--- src/rtl/accumulator.sv ---
// Sums COUNT unsigned WIDTH-bit operands per block, sticky carry-out flag.
// Latency: result valid 1 cycle after the COUNT-th accepted operand.
// Backpressure: result held while out_ready=0; in_ready low until result taken (1-cycle bubble).
module accumulator #(
    parameter int WIDTH = 8,
    parameter int COUNT = 4
) (
    input  logic             clk,
    input  logic             rst_n,
    input  logic             in_valid,
    output logic             in_ready,
    input  logic [WIDTH-1:0] in_data,
    output logic             out_valid,
    input  logic             out_ready,
    output logic [WIDTH-1:0] out_sum,
    output logic             out_overflow
);

    localparam int CW = $clog2(COUNT + 1);

    typedef enum logic {
        ST_ACCUM = 1'b0,
        ST_DONE  = 1'b1
    } state_t;

    state_t           r_state;
    state_t           w_state_nxt;
    logic [CW-1:0]    r_count;
    logic [WIDTH-1:0] r_acc;
    logic             r_ovf;
    logic             r_in_ready;
    logic             r_out_valid;

    logic             w_in_xfer;
    logic             w_out_xfer;
    logic             w_last;
    logic             w_first;
    logic [WIDTH:0]   w_sum;

    // Handshakes qualify on the registered ready/valid, so nothing is accepted
    // on the first edge after reset or on the edge the result leaves.
    assign w_in_xfer  = in_valid & r_in_ready;
    assign w_out_xfer = r_out_valid & out_ready;
    assign w_first    = (r_count == '0);
    assign w_last     = w_in_xfer && (r_count == CW'(COUNT - 1));
    assign w_sum      = {1'b0, r_acc} + {1'b0, in_data};

    // State register.
    always_ff @(posedge clk or negedge rst_n) begin
        if (!rst_n) begin
            r_state <= ST_ACCUM;
        end else begin
            r_state <= w_state_nxt;
        end
    end

    // Next-state: close the block on its last operand, reopen on result handshake.
    always_comb begin
        w_state_nxt = r_state;
        case (r_state)
            ST_ACCUM: if (w_last)     w_state_nxt = ST_DONE;
            ST_DONE:  if (w_out_xfer) w_state_nxt = ST_ACCUM;
            default:                  w_state_nxt = ST_ACCUM;
        endcase
    end

    // Registered handshake outputs follow the next state; in_ready stays low during reset.
    always_ff @(posedge clk or negedge rst_n) begin
        if (!rst_n) begin
            r_in_ready  <= 1'b0;
            r_out_valid <= 1'b0;
        end else begin
            r_in_ready  <= (w_state_nxt == ST_ACCUM);
            r_out_valid <= (w_state_nxt == ST_DONE);
        end
    end

    // Datapath: first operand loads, later ones add with sticky carry; count clears on output.
    always_ff @(posedge clk or negedge rst_n) begin
        if (!rst_n) begin
            r_acc   <= '0;
            r_ovf   <= 1'b0;
            r_count <= '0;
        end else if (w_in_xfer) begin
            if (w_first) begin
                r_acc <= in_data;
                r_ovf <= 1'b0;
            end else begin
                r_acc <= w_sum[WIDTH-1:0];
                r_ovf <= r_ovf | w_sum[WIDTH];
            end
            r_count <= r_count + CW'(1);
        end else if (w_out_xfer) begin
            r_count <= '0;
        end
    end

    assign in_ready     = r_in_ready;
    assign out_valid    = r_out_valid;
    assign out_sum      = r_acc;
    assign out_overflow = r_ovf;

endmodule

--- config.mk ---
export PLATFORM = asap7
export DESIGN_NAME = accumulator
export DESIGN_NICKNAME = d
export VERILOG_FILES = /design/src/rtl/accumulator.sv
export SDC_FILE = /design/constraint.sdc
export NUM_CORES = 1
export LEC_CHECK = 0
export BUFFER_PORTS_ARGS = -buffer_cell BUFx2_ASAP7_75t_R
export CELL_PAD_IN_SITES_DETAIL_PLACEMENT = 1
export CELL_PAD_IN_SITES_GLOBAL_PLACEMENT = 2
export CORE_MARGIN = 2
export CORE_UTILIZATION = 37
export CORNER = WC
export DETAILED_ROUTE_END_ITERATION = 10
export PLACE_DENSITY = 0.92
export REMOVE_ABC_BUFFERS = 1
export SLEW_MARGIN = 20
export SYNTH_ARGS = -nofsm -noshare
export SYNTH_HDL_FRONTEND = slang
export SYNTH_SLANG_ARGS = --single-unit
--- constraint.sdc ---
# times in ps, capacitances in fF
create_clock -name clk -period 690 [get_ports clk]
set_clock_uncertainty 20 [all_clocks]
set_input_delay 138 -clock clk [delete_from_list [all_inputs] [get_ports clk]]
set_output_delay 138 -clock clk [all_outputs]
set_load 5 [all_outputs]
# Word-level counts from Yosys, hierarchy flattened
# Index checks and enable logic that the tools add are counted.
dict set report word_totals {
  rom_bits 0
  memories 0
  ramBits 0
  latch_bits 0
  wordCells 23
  output_inout_bits 11
  reg_bits 14
}
dict set report classes {
  n_mux 7
  bitwise 5
  n_mul 0
  n_shift 0
  n_reduce_logical 3
  n_div 0
  order_cmp 0
  addsub 2
  eq_ne 1
}
# op count
set ops {}
lappend ops {{adder 8 x 8 -> 9 bit} 1}
lappend ops {{2-to-1 mux 8 bit} 1}
lappend ops {{2-to-1 mux 3 bit} 2}
lappend ops {{adder 3 x 1 -> 3 bit (second input constant)} 1}
lappend ops {{== test 3 x 2 -> 1 bit (second input constant)} 1}
lappend ops {{logical NOT 3 bit} 1}
lappend ops {{2-to-1 mux 1 bit} 3}
lappend ops {{bitwise AND 1 bit} 2}
lappend ops {{inverter 1 bit} 2}
lappend ops {{case mux 1 bit (2 select lines)} 1}
lappend ops {{nonzero test 2 bit} 1}
lappend ops {{logical AND 1 bit} 1}
lappend ops {{OR 1 bit} 1}

# Depth between registers and ports, before layout
# Gate-level depths: netlist of the first run.
dict set report logic_depth {
  word_depth 5
  mapped_depth 9
  depth_no_buf 8
}

# Worst setup path before layout of the first run
# Ideal clock, no wire load.
dict set report synth_path {
  kind {reg2reg}
  from {reg r_acc[1], in the netlist out_sum[1]}
  to {reg r_acc[6], in the netlist out_sum[6]}
  synth_period_minus_slack_ps 553.1
  setup_slack_ps 136.9
  t_arrival_ps 522.2
  path_stages_with_launch 9
  setup_ps 10.9
  path_buffers 1
  path_cell_list {DFFASRHQNx1 INVx1 FAx1 MAJx2 MAJx2 OA211x2 AO221x1 AO32x1 BUFx3}
}
dict set report synth_via {
  elab_chain_len 2
}
# element line_no
set synth_lines {}
lappend synth_lines {{start, declared} 29} ;# logic [WIDTH-1:0] r_acc;
lappend synth_lines {{start signal, assigned} 86} ;# r_acc <= in_data;
lappend synth_lines {{start signal, assigned} 89} ;# r_acc <= w_sum[WIDTH-1:0];
lappend synth_lines {{adder 8 x 8 -> 9 bit} 46} ;# assign w_sum = {1'b0, r_acc} + {1'b0, in_data};
lappend synth_lines {{2-to-1 mux 8 bit} 85} ;# if (w_first) begin
# Every way passes these cells.
# A chain may end at the register's enable or synchronous reset.

# Worst setup path in the final report of the first run
dict set report layout_path {
  from {reg r_acc[0], in the netlist out_sum[0]}
  to {reg r_acc[6], in the netlist out_sum[6]}
}
# Same word-level chain as after synthesis.

==> flow_metrics.tcl, run 1 <==
set metrics [dict create \
    fin_area_um2 21.6 \
    avgSynthCellArea_um2 0.129 \
    cp_common_cell "MAJx2" \
    antennaDiodeCount 0 \
    finalNonFillerCells 223 \
    cts_buffers 3 \
    clockBufferDepth 2 \
    final.period_utilization_pct 73.8 \
    power_leakage_nw 184 \
    wl_um 422 \
    p_comb_share_pct 65.8 \
    io_buffer_count 22 \
    die_y_um 11.0 \
    finalSetupTns_ps 0 \
    placedCellCount 219 \
    synth_seq_cells 14 \
    hold_class "in -> async" \
    final_core_util_pct 46.3 \
    power.share.clock_pct 8.3 \
    ys_seq_area_share_pct 29.2 \
    drv_cap 0 \
    cp_num_cells 8 \
    powerDensity_nw_per_um2 7820 \
    cts_setup_buffers 0 \
    synth_area_leaders "DFFASRHQNx1 (29%), NAND2x1 (5.8%), AO21x1 (5.3%)" \
    finalSetupViolCount 0 \
    pre_cts_ws_ps 156 \
    crit_buf_inv 1 \
    ys_async_sr_fraction_pct 100 \
    routabilityCongestion 0.520 \
    fin_ws_ps 181 \
    switching_share_pct 46.1 \
    dieArea_um2 121 \
    r2r_cells 8 \
    row_count 25 \
    clock.fmax_ghz 1.96 \
    ant_nets 0 \
    place_area_um2 21.2 \
    cts_tree "built" \
    area_delta_synth_final_pct 19.1 \
    syn_inst 141 \
    slew_headroom_pct 42.9 \
    first_global_vias 1428 \
    required_ps 733 \
    via_per_inst 6.23 \
    p_int_mw 0.0909 \
    path_clk_slew_ps 46 \
    core_area_um2 46.7 \
    finalHoldViolations 0 \
    crit_arrival_ps 553 \
    crit_path_end_kind "register" \
    tightest_slew_ps 183 \
    p_total_mw 0.169 \
    post_drt_wl_per_cell_um 1.89 \
    crit_slowest_cell "DFFASRHQNx1" \
    first_pass_iters 4 \
    worstPathMaxFanout 7 \
    initial_core_util_pct 38.9 \
    gr-total-overflow 0 \
    cts.sinks 14 \
    drv_slew 0 \
    netlist_area_um2 18.2 \
    die_w_um 11.0 \
    htreeDepth 1 \
    critPathKind "reg -> reg" \
    clk_latency_ps 65 \
    hpwl_um 336 \
    status "finished, final reports clean" \
    grt_usage_pct 4.32 \
    period_needed_ps 509 \
    whs_ps 54.5 \
    cpLargestDelayFamily "adder cells" \
    vdd_drop_max_mv 1.22 \
    synth-main-ff-cell "DFFASRHQNx1" \
    pwr-share-seq_pct 25.9 \
    ys.warnings.count 1 \
    cts-root-buf "BUFx2" \
    num_vias 1389 \
    rsz0062_at_grt "no" \
    cp_cell_sequence "INVx1, AND2x2, FAx1, MAJx2, MAJx2, OA211x2, AO221x1, AO32x1" \
    synth.distinct_cells 34 \
    power.switching_mw 0.0779 \
    grt_max_degree 15 \
    drcViolationCount 0 \
    drtIter0Drc 17 \
    ctsHoldBuffers 0 \
    critPathMaxStageDelay_ps 110 \
    grt_pass1_wl_um 681 \
    ios 23 \
    synth_top_cell_by_area "DFFASRHQNx1" \
    drive_above_1_share_pct 38.7 \
    synth.top_cell.area_share_pct 29.2 \
    nNetsFinal 187 \
    cts_resized 0 \
    start_kind "register" \
]
[worst register-to-register path: cells and delay by family (launching register included)]
kind | cells | stage delay [ps]
adders and majority gates | 3 | 155
and+or+nand+nor | 1 | 39
buffers and inverters | 1 | 37
DFF | 1 | 110
AOI/OAI and AO/OA | 3 | 149
[placed cells by master (no fill, tap or decap), types with 2 or more instances in the layout]
master and count:
XOR2x2 2, OR4x1 4, AO21x1 11, TIEHIx1 14, AO32x1 2, XNOR2x2 4, OAI22x1 2, AND4x1 5
MAJx2 6, OA21x2 4, NAND2x1 12, BUFx2 25, INVx2 3, OR3x1 6, OAI21x1 5, NOR2x1 2
DFFASRHQNx1 14, INVx1 17, AO221x1 3, OA211x2 5, AO211x2 3, AND3x1 4, AND2x2 9
[final timing paths]
| kind | start | to | slack (ps) |
|---|---|---|---|
| max | out_sum[0] | out_sum[6] | 181 |
| min | rst_n | out_sum[6] | 54 |
| max reg2reg | out_sum[0] | out_sum[6] | 181 |
| min reg2reg | out_valid | out_valid | 71 |
| max in group asynchronous | rst_n | r_count[2] | 564 |
| min in group clk | out_ready | out_valid | 65 |
[cell type report]
type,instances,area (µm²)
Tie cell,14,0.612
Inverter,21,1.01
Sequential cell,14,5.31
Fill cell,323,25.0
Timing Repair Buffer,22,1.60
Tap cell,50,1.46
Clock buffer,4,0.394
Multi-Input combinational cell,98,11.2
[per-layer routing]
metal	routed length [µm]	up-vias	global-route usage (%)	part of all wire [%]
M2	149	773	8.11	35
M7	0	-	0	0
M4	26	15	1.21	6.2
M1	-	548	-	-
M3	228	53	9.67	54
M5	18	0	1.75	4.3
M6	0	0	0	0
[registers in the layout, indices dropped and copies added, names as in the netlist]
name / flops
in_ready: 1
r_count: 3
out_sum: 8
out_overflow: 1
out_valid: 1
[cell usage after synthesis, drive strengths merged (3+ instances only)]
cell type,instances
AND2,9
AND3,4
AND4,6
AO21,11
AO211,3
AO221,3
BUF,7
DFFASRHQN,14
INV,21
MAJ,6
NAND2,12
OA21,4
OA211,5
OAI21,5
OR3,6
OR4,4
XNOR2,4
[power groups by stage]
stage / clock, mW / sequential (mW) / combinational, mW
floorplan: 0 / 0.0426 / 0.0926
global placement: 0 / 0.0440 / 0.110
detailed placement: 0 / 0.0444 / 0.112
CTS: 0.0142 / 0.0439 / 0.112
global route: 0.0149 / 0.0448 / 0.117
finish: 0.0141 / 0.0437 / 0.111
[cell families after synthesis]
kind of cell    after synthesis  synth area share (%)
flops                        14                  29.2
other cells                   1                 0.241
buf+inv                      28                  8.59
xor+xnor                      6                  5.30
simple gates                 44                  22.5
compound gates               41                  28.7
fa+ha+maj                     7                  5.46
Note: power is estimated with default switching activity, not from simulation.
==> run 2: changes to the inputs <==
- clock period: 690 -> 470 ps (I/O delays scaled with it)
==> run 2 against run 1 <==
Net effect: maximum frequency is 9.5% higher; global-route usage is 0.34 points higher; highest routed layer is now M6; non-clock buffer count grew 23; sequential power rose by 33%.
==> flow_metrics.tcl, run 2 (synthesis gave the netlist of run 1 again) <==
set metrics [dict create \
    status "finished, final reports clean" \
    core_area_um2 46.7 \
    htreeDepth 1 \
    start_kind "register" \
    wl_m4_um 33 \
    via_per_inst 6.48 \
    die_y_um 11.0 \
    slew_headroom_pct 40.2 \
    powerDensity_nw_per_um2 11500 \
    rsz0062_at_grt "yes" \
    path_clk_slew_ps 44 \
    final.period_utilization_pct 99.0 \
    finalSetupViolCount 0 \
    p_int_mw 0.147 \
    switching_share_pct 44.8 \
    final_core_util_pct 50.0 \
    cp_cell_sequence "INVx1, AND2x2, FAx1, MAJx2, MAJx2, OA211x2, AO221x1, AO32x1" \
    crit_slowest_cell "DFFASRHQNx1" \
    grt_usage_pct 4.66 \
    clockBufferDepth 2 \
    gr-total-overflow 0 \
    clock.fmax_ghz 2.15 \
    cts.sinks 14 \
    routabilityCongestion 0.543 \
    drtIter0Drc 75 \
    initial_core_util_pct 38.9 \
    final_cell_mix "BUFx2 (46), INVx1 (17), DFFASRHQNx1 (14), TIEHIx1 (14), NAND2x1 (12)" \
    required_ps 513 \
    crit_path_end_kind "register" \
    clk_latency_ps 65 \
    cpLargestDelayFamily "compound AO/OA/AOI/OAI gates" \
    drv_slew 0 \
    grt_pass1_wl_um 741 \
    wl_m3_um 234 \
    wl_m2_um 162 \
    antennaDiodeCount 0 \
    row_count 25 \
    whs_ps 10.6 \
    wl_um 457 \
    hold_class "in -> async" \
    power.switching_mw 0.120 \
    hpwl_um 361 \
    crit_arrival_ps 508 \
    final_common_cell "BUFx2" \
    fin_ws_ps 4.74 \
    drive_above_1_share_pct 45.9 \
    critPathKind "reg -> reg" \
    n_fill_cell 351 \
    first_pass_iters 3 \
    pwr-share-seq_pct 21.7 \
    ios 23 \
    area_delta_synth_final_pct 28.5 \
    cts_tree "built" \
    ant_nets 0 \
    finalHoldViolations 0 \
    period_needed_ps 465 \
    power.share.clock_pct 7.7 \
    io_buffer_count 22 \
    critPathMaxStageDelay_ps 100 \
    tightest_slew_ps 192 \
    finalSetupTns_ps 0 \
    cts_buffers 3 \
    worstPathMaxFanout 7 \
    pre_cts_ws_ps -13.2 \
    cts-root-buf "BUFx2" \
    die_w_um 11.0 \
    drv_cap 0 \
    p_total_mw 0.267 \
    crit_buf_inv 1 \
    dieArea_um2 121 \
    post_drt_wl_per_cell_um 1.86 \
    first_global_vias 1587 \
    num_vias 1593 \
    vdd_drop_max_mv 1.94 \
    largest_reg_flops 8 \
    cp_common_cell "MAJx2" \
    drcViolationCount 0 \
    grt_max_degree 15 \
    nNetsFinal 210 \
    power_leakage_nw 208 \
    p_comb_share_pct 70.6 \
]
## run 2: path summary, 6_finish.rpt
path                               to  cells past startpoint  slack [ps]        from
hold reg to reg             out_valid                      1          69   out_valid
max in group asynchronous  out_sum[1]                      1         388       rst_n
setup reg to reg           out_sum[6]                      8           5  out_sum[0]
hold / removal             out_sum[7]                      1          11       rst_n
setup / recovery           out_sum[6]                      8           5  out_sum[0]
min in group clk            out_valid                      2          19   out_ready
## run 2: worst reg2reg max path, delay by kind of cell (launching register included)
family / cells / stage delay, ps
AOI/OAI and AO/OA: 3 / 143
adders and majority gates: 3 / 140
DFF: 1 / 100
and+or+nand+nor: 1 / 36
buffers and inverters: 1 / 25
## run 2: cell type report
type | count | area [µm²] | share of cell area, %
Clock buffer | 4 | 0.394 | 1.69
Tie cell | 14 | 0.612 | 2.63
Tap cell | 50 | 1.46 | 6.25
Timing Repair Buffer | 45 | 3.31 | 14.2
Sequential cell | 14 | 5.31 | 22.8
Inverter | 21 | 1.01 | 4.31
Multi-Input combinational cell | 98 | 11.2 | 48.2
## run 2: what timing repair did
action / 4_1_cts / 5_1_grt
endpoints found under the setup margin: 1 / 4
setup buffers: 2 / 0
pin swaps: 2 / 7
hold buffers: 0 / 0
resized for setup: 0 / 1
## run 2: per-stage QoR
stage	instance area [µm²]	std cells
6_report	23.3	246
5_1_grt	23.3	246
4_1_cts	23.3	246
3_5_place_dp	22.8	240
3_3_place_gp	22.8	240
2_1_floorplan	18.2	147
## run 2: routing by layer
metal	part of all wire [%]	vias to the layer above	GRT usage [%]
M1	-	594	-
M2	35	883	8.73
M3	51	92	9.92
M4	7.2	22	1.31
M5	5.7	2	2.43
M6	0.22	0	0.307
M7	0	-	0
## run 2: power groups by stage
stage	Sequential, mW	Combinational, mW	Clock, mW
final	0.0581	0.189	0.0205
after global routing	0.0592	0.198	0.0219
after CTS	0.0582	0.189	0.0206
after detailed placement	0.0589	0.187	0
after global placement	0.0584	0.183	0
after floorplan	0.0626	0.136	0
==> run 3: changes to the inputs <==
- CORE_MARGIN: 2 -> 1
==> run 3 against run 2 <==
Net effect: clock power about the same; global-route usage up 2.2 points; die area down 33%; sequential power up 0.9%; total power down 0.16%; first-iteration DRC count down 52%; maximum frequency up 0.84%; core utilization down 0.42 points; setup slack better by 3.9 ps; clock-buffer cell count unchanged; flip-flop and latch count unchanged; cell count unchanged; critical endpoint unchanged; largest cell class unchanged.
==> flow_metrics.tcl, run 3 (synthesis gave the netlist of run 1 again) <==
set metrics [dict create \
    status "finished, final reports clean" \
    finalSetupViolCount 0 \
    p_total_mw 0.267 \
    clk_latency_ps 65 \
    required_ps 513 \
    area_delta_synth_final_pct 28.4 \
    cp_cell_sequence "INVx1, AND2x2, FAx1, MAJx2, MAJx2, OA211x2, AO221x1, AO32x1" \
    clockBufferDepth 2 \
    start_kind "register" \
    finalHoldViolations 0 \
    drtIter0Drc 36 \
    cts-root-buf "BUFx2" \
    worstPathMaxFanout 7 \
    io_buffer_count 22 \
    routabilityCongestion 0.507 \
    cts_buffers 3 \
    nNetsFinal 210 \
    slew_headroom_pct 42.4 \
    core_area_um2 47.0 \
    grt_max_degree 15 \
    n_fill_cell 347 \
    grt_usage_pct 6.89 \
    vdd_drop_max_mv 1.89 \
    cts_tree "built" \
    die_y_um 9.00 \
    initial_core_util_pct 38.6 \
    row_count 25 \
    p_comb_share_pct 70.4 \
    first_global_vias 1531 \
    powerDensity_nw_per_um2 11500 \
    fin_ws_ps 8.60 \
    p_int_mw 0.148 \
    period_needed_ps 461 \
    switching_share_pct 44.6 \
    finalSetupTns_ps 0 \
    largest_reg_flops 8 \
    first_pass_iters 2 \
    hold_class "in -> async" \
    drv_slew 0 \
    power.share.clock_pct 7.6 \
    post_drt_wl_per_cell_um 1.75 \
    cts.sinks 14 \
    power.switching_mw 0.119 \
    gr-total-overflow 0 \
    crit_path_end_kind "register" \
    antennaDiodeCount 0 \
    via_per_inst 6.31 \
    rsz0062_at_grt "yes" \
    cts_resized 0 \
    crit_buf_inv 1 \
    pre_cts_ws_ps -10.5 \
    final.period_utilization_pct 98.2 \
    pwr-share-seq_pct 22.0 \
    tightest_slew_ps 184 \
    critPathMaxStageDelay_ps 100 \
    ios 23 \
    final_common_cell "BUFx2" \
    drcViolationCount 0 \
    final_cell_mix "BUFx2 (47), INVx1 (17), DFFASRHQNx1 (14), TIEHIx1 (14), NAND2x1 (12)" \
    ant_nets 0 \
    grt_pass1_wl_um 699 \
    power_leakage_nw 208 \
    clock.fmax_ghz 2.17 \
    wl_um 431 \
    place_area_um2 22.8 \
    drv_cap 0 \
    dieArea_um2 81.1 \
    drive_above_1_share_pct 45.9 \
    path_clk_slew_ps 44 \
    whs_ps 8.85 \
    htreeDepth 1 \
    crit_slowest_cell "DFFASRHQNx1" \
    critPathKind "reg -> reg" \
    cp_common_cell "MAJx2" \
    cpLargestDelayFamily "compound AO/OA/AOI/OAI gates" \
    fin_area_um2 23.3 \
    num_vias 1553 \
    hpwl_um 342 \
    die_w_um 9.00 \
    crit_arrival_ps 504 \
]
==> run 3: stage by stage <==
stage | util [%] | cells
floorplan | - | 147
global placement | 48.4 | 240
detailed placement | 48.4 | 240
CTS | 49.6 | 246
global route | 49.6 | 246
finish | 49.6 | 246
==> run 3: worst paths after layout <==
kind                             from         end  slack (ps)  depth (start not counted)
setup reg to reg           out_sum[0]  out_sum[6]           9                          8
max in group asynchronous       rst_n  out_sum[0]         386                          1
hold reg to reg             out_valid   out_valid          74                          1
min in group clk            out_ready   out_valid          20                          2
hold / removal                  rst_n  out_sum[4]           9                          1
setup / recovery           out_sum[0]  out_sum[6]           9                          8
==> run 3: final cells by class <==
cell class / count / area [µm²] / area share, %
sequential: 14 / 5.31 / 22.8
multi-input combinational: 98 / 11.2 / 48.2
tie: 14 / 0.612 / 2.63
clock buffer: 4 / 0.394 / 1.69
inverter: 21 / 1.01 / 4.32
timing repair buffer: 45 / 3.30 / 14.1
tap: 50 / 1.46 / 6.25
==> run 3: metal layers <==
metal  up-vias  routed length (µm)  global-route usage, %
M7           -                   0                      0
M6           0                   0                      0
M5           0                  15                   2.18
M4          17                  26                   1.98
M3          60                 222                   14.5
M2         882                 166                   14.7
M1         594                   -                      -
==> run 3: timing repair <==
item                                    4_1_cts  5_1_grt
pin swaps                                     3        0
hold buffers                                  0        0
setup buffers                                 2        0
endpoints found under the setup margin        1        2
==> run 3: power by group through the flow <==
| stage | Clock (mW) | Combinational, mW | Sequential (mW) |
|---|---|---|---|
| floorplan | 0 | 0.136 | 0.0626 |
| global placement | 0 | 0.183 | 0.0588 |
| detailed placement | 0 | 0.186 | 0.0596 |
| CTS | 0.0204 | 0.188 | 0.0588 |
| global route | 0.0214 | 0.196 | 0.0595 |
| finish | 0.0203 | 0.188 | 0.0586 |
==> run 3: worst register-to-register path, delay by kind of cell, from the launching register on <==
| kind | cells | stage delay, ps |
|---|---|---|
| AOI/OAI and AO/OA | 3 | 148 |
| DFF | 1 | 100 |
| buffers and inverters | 1 | 24 |
| and+or+nand+nor | 1 | 36 |
| adders and majority gates | 3 | 133 |
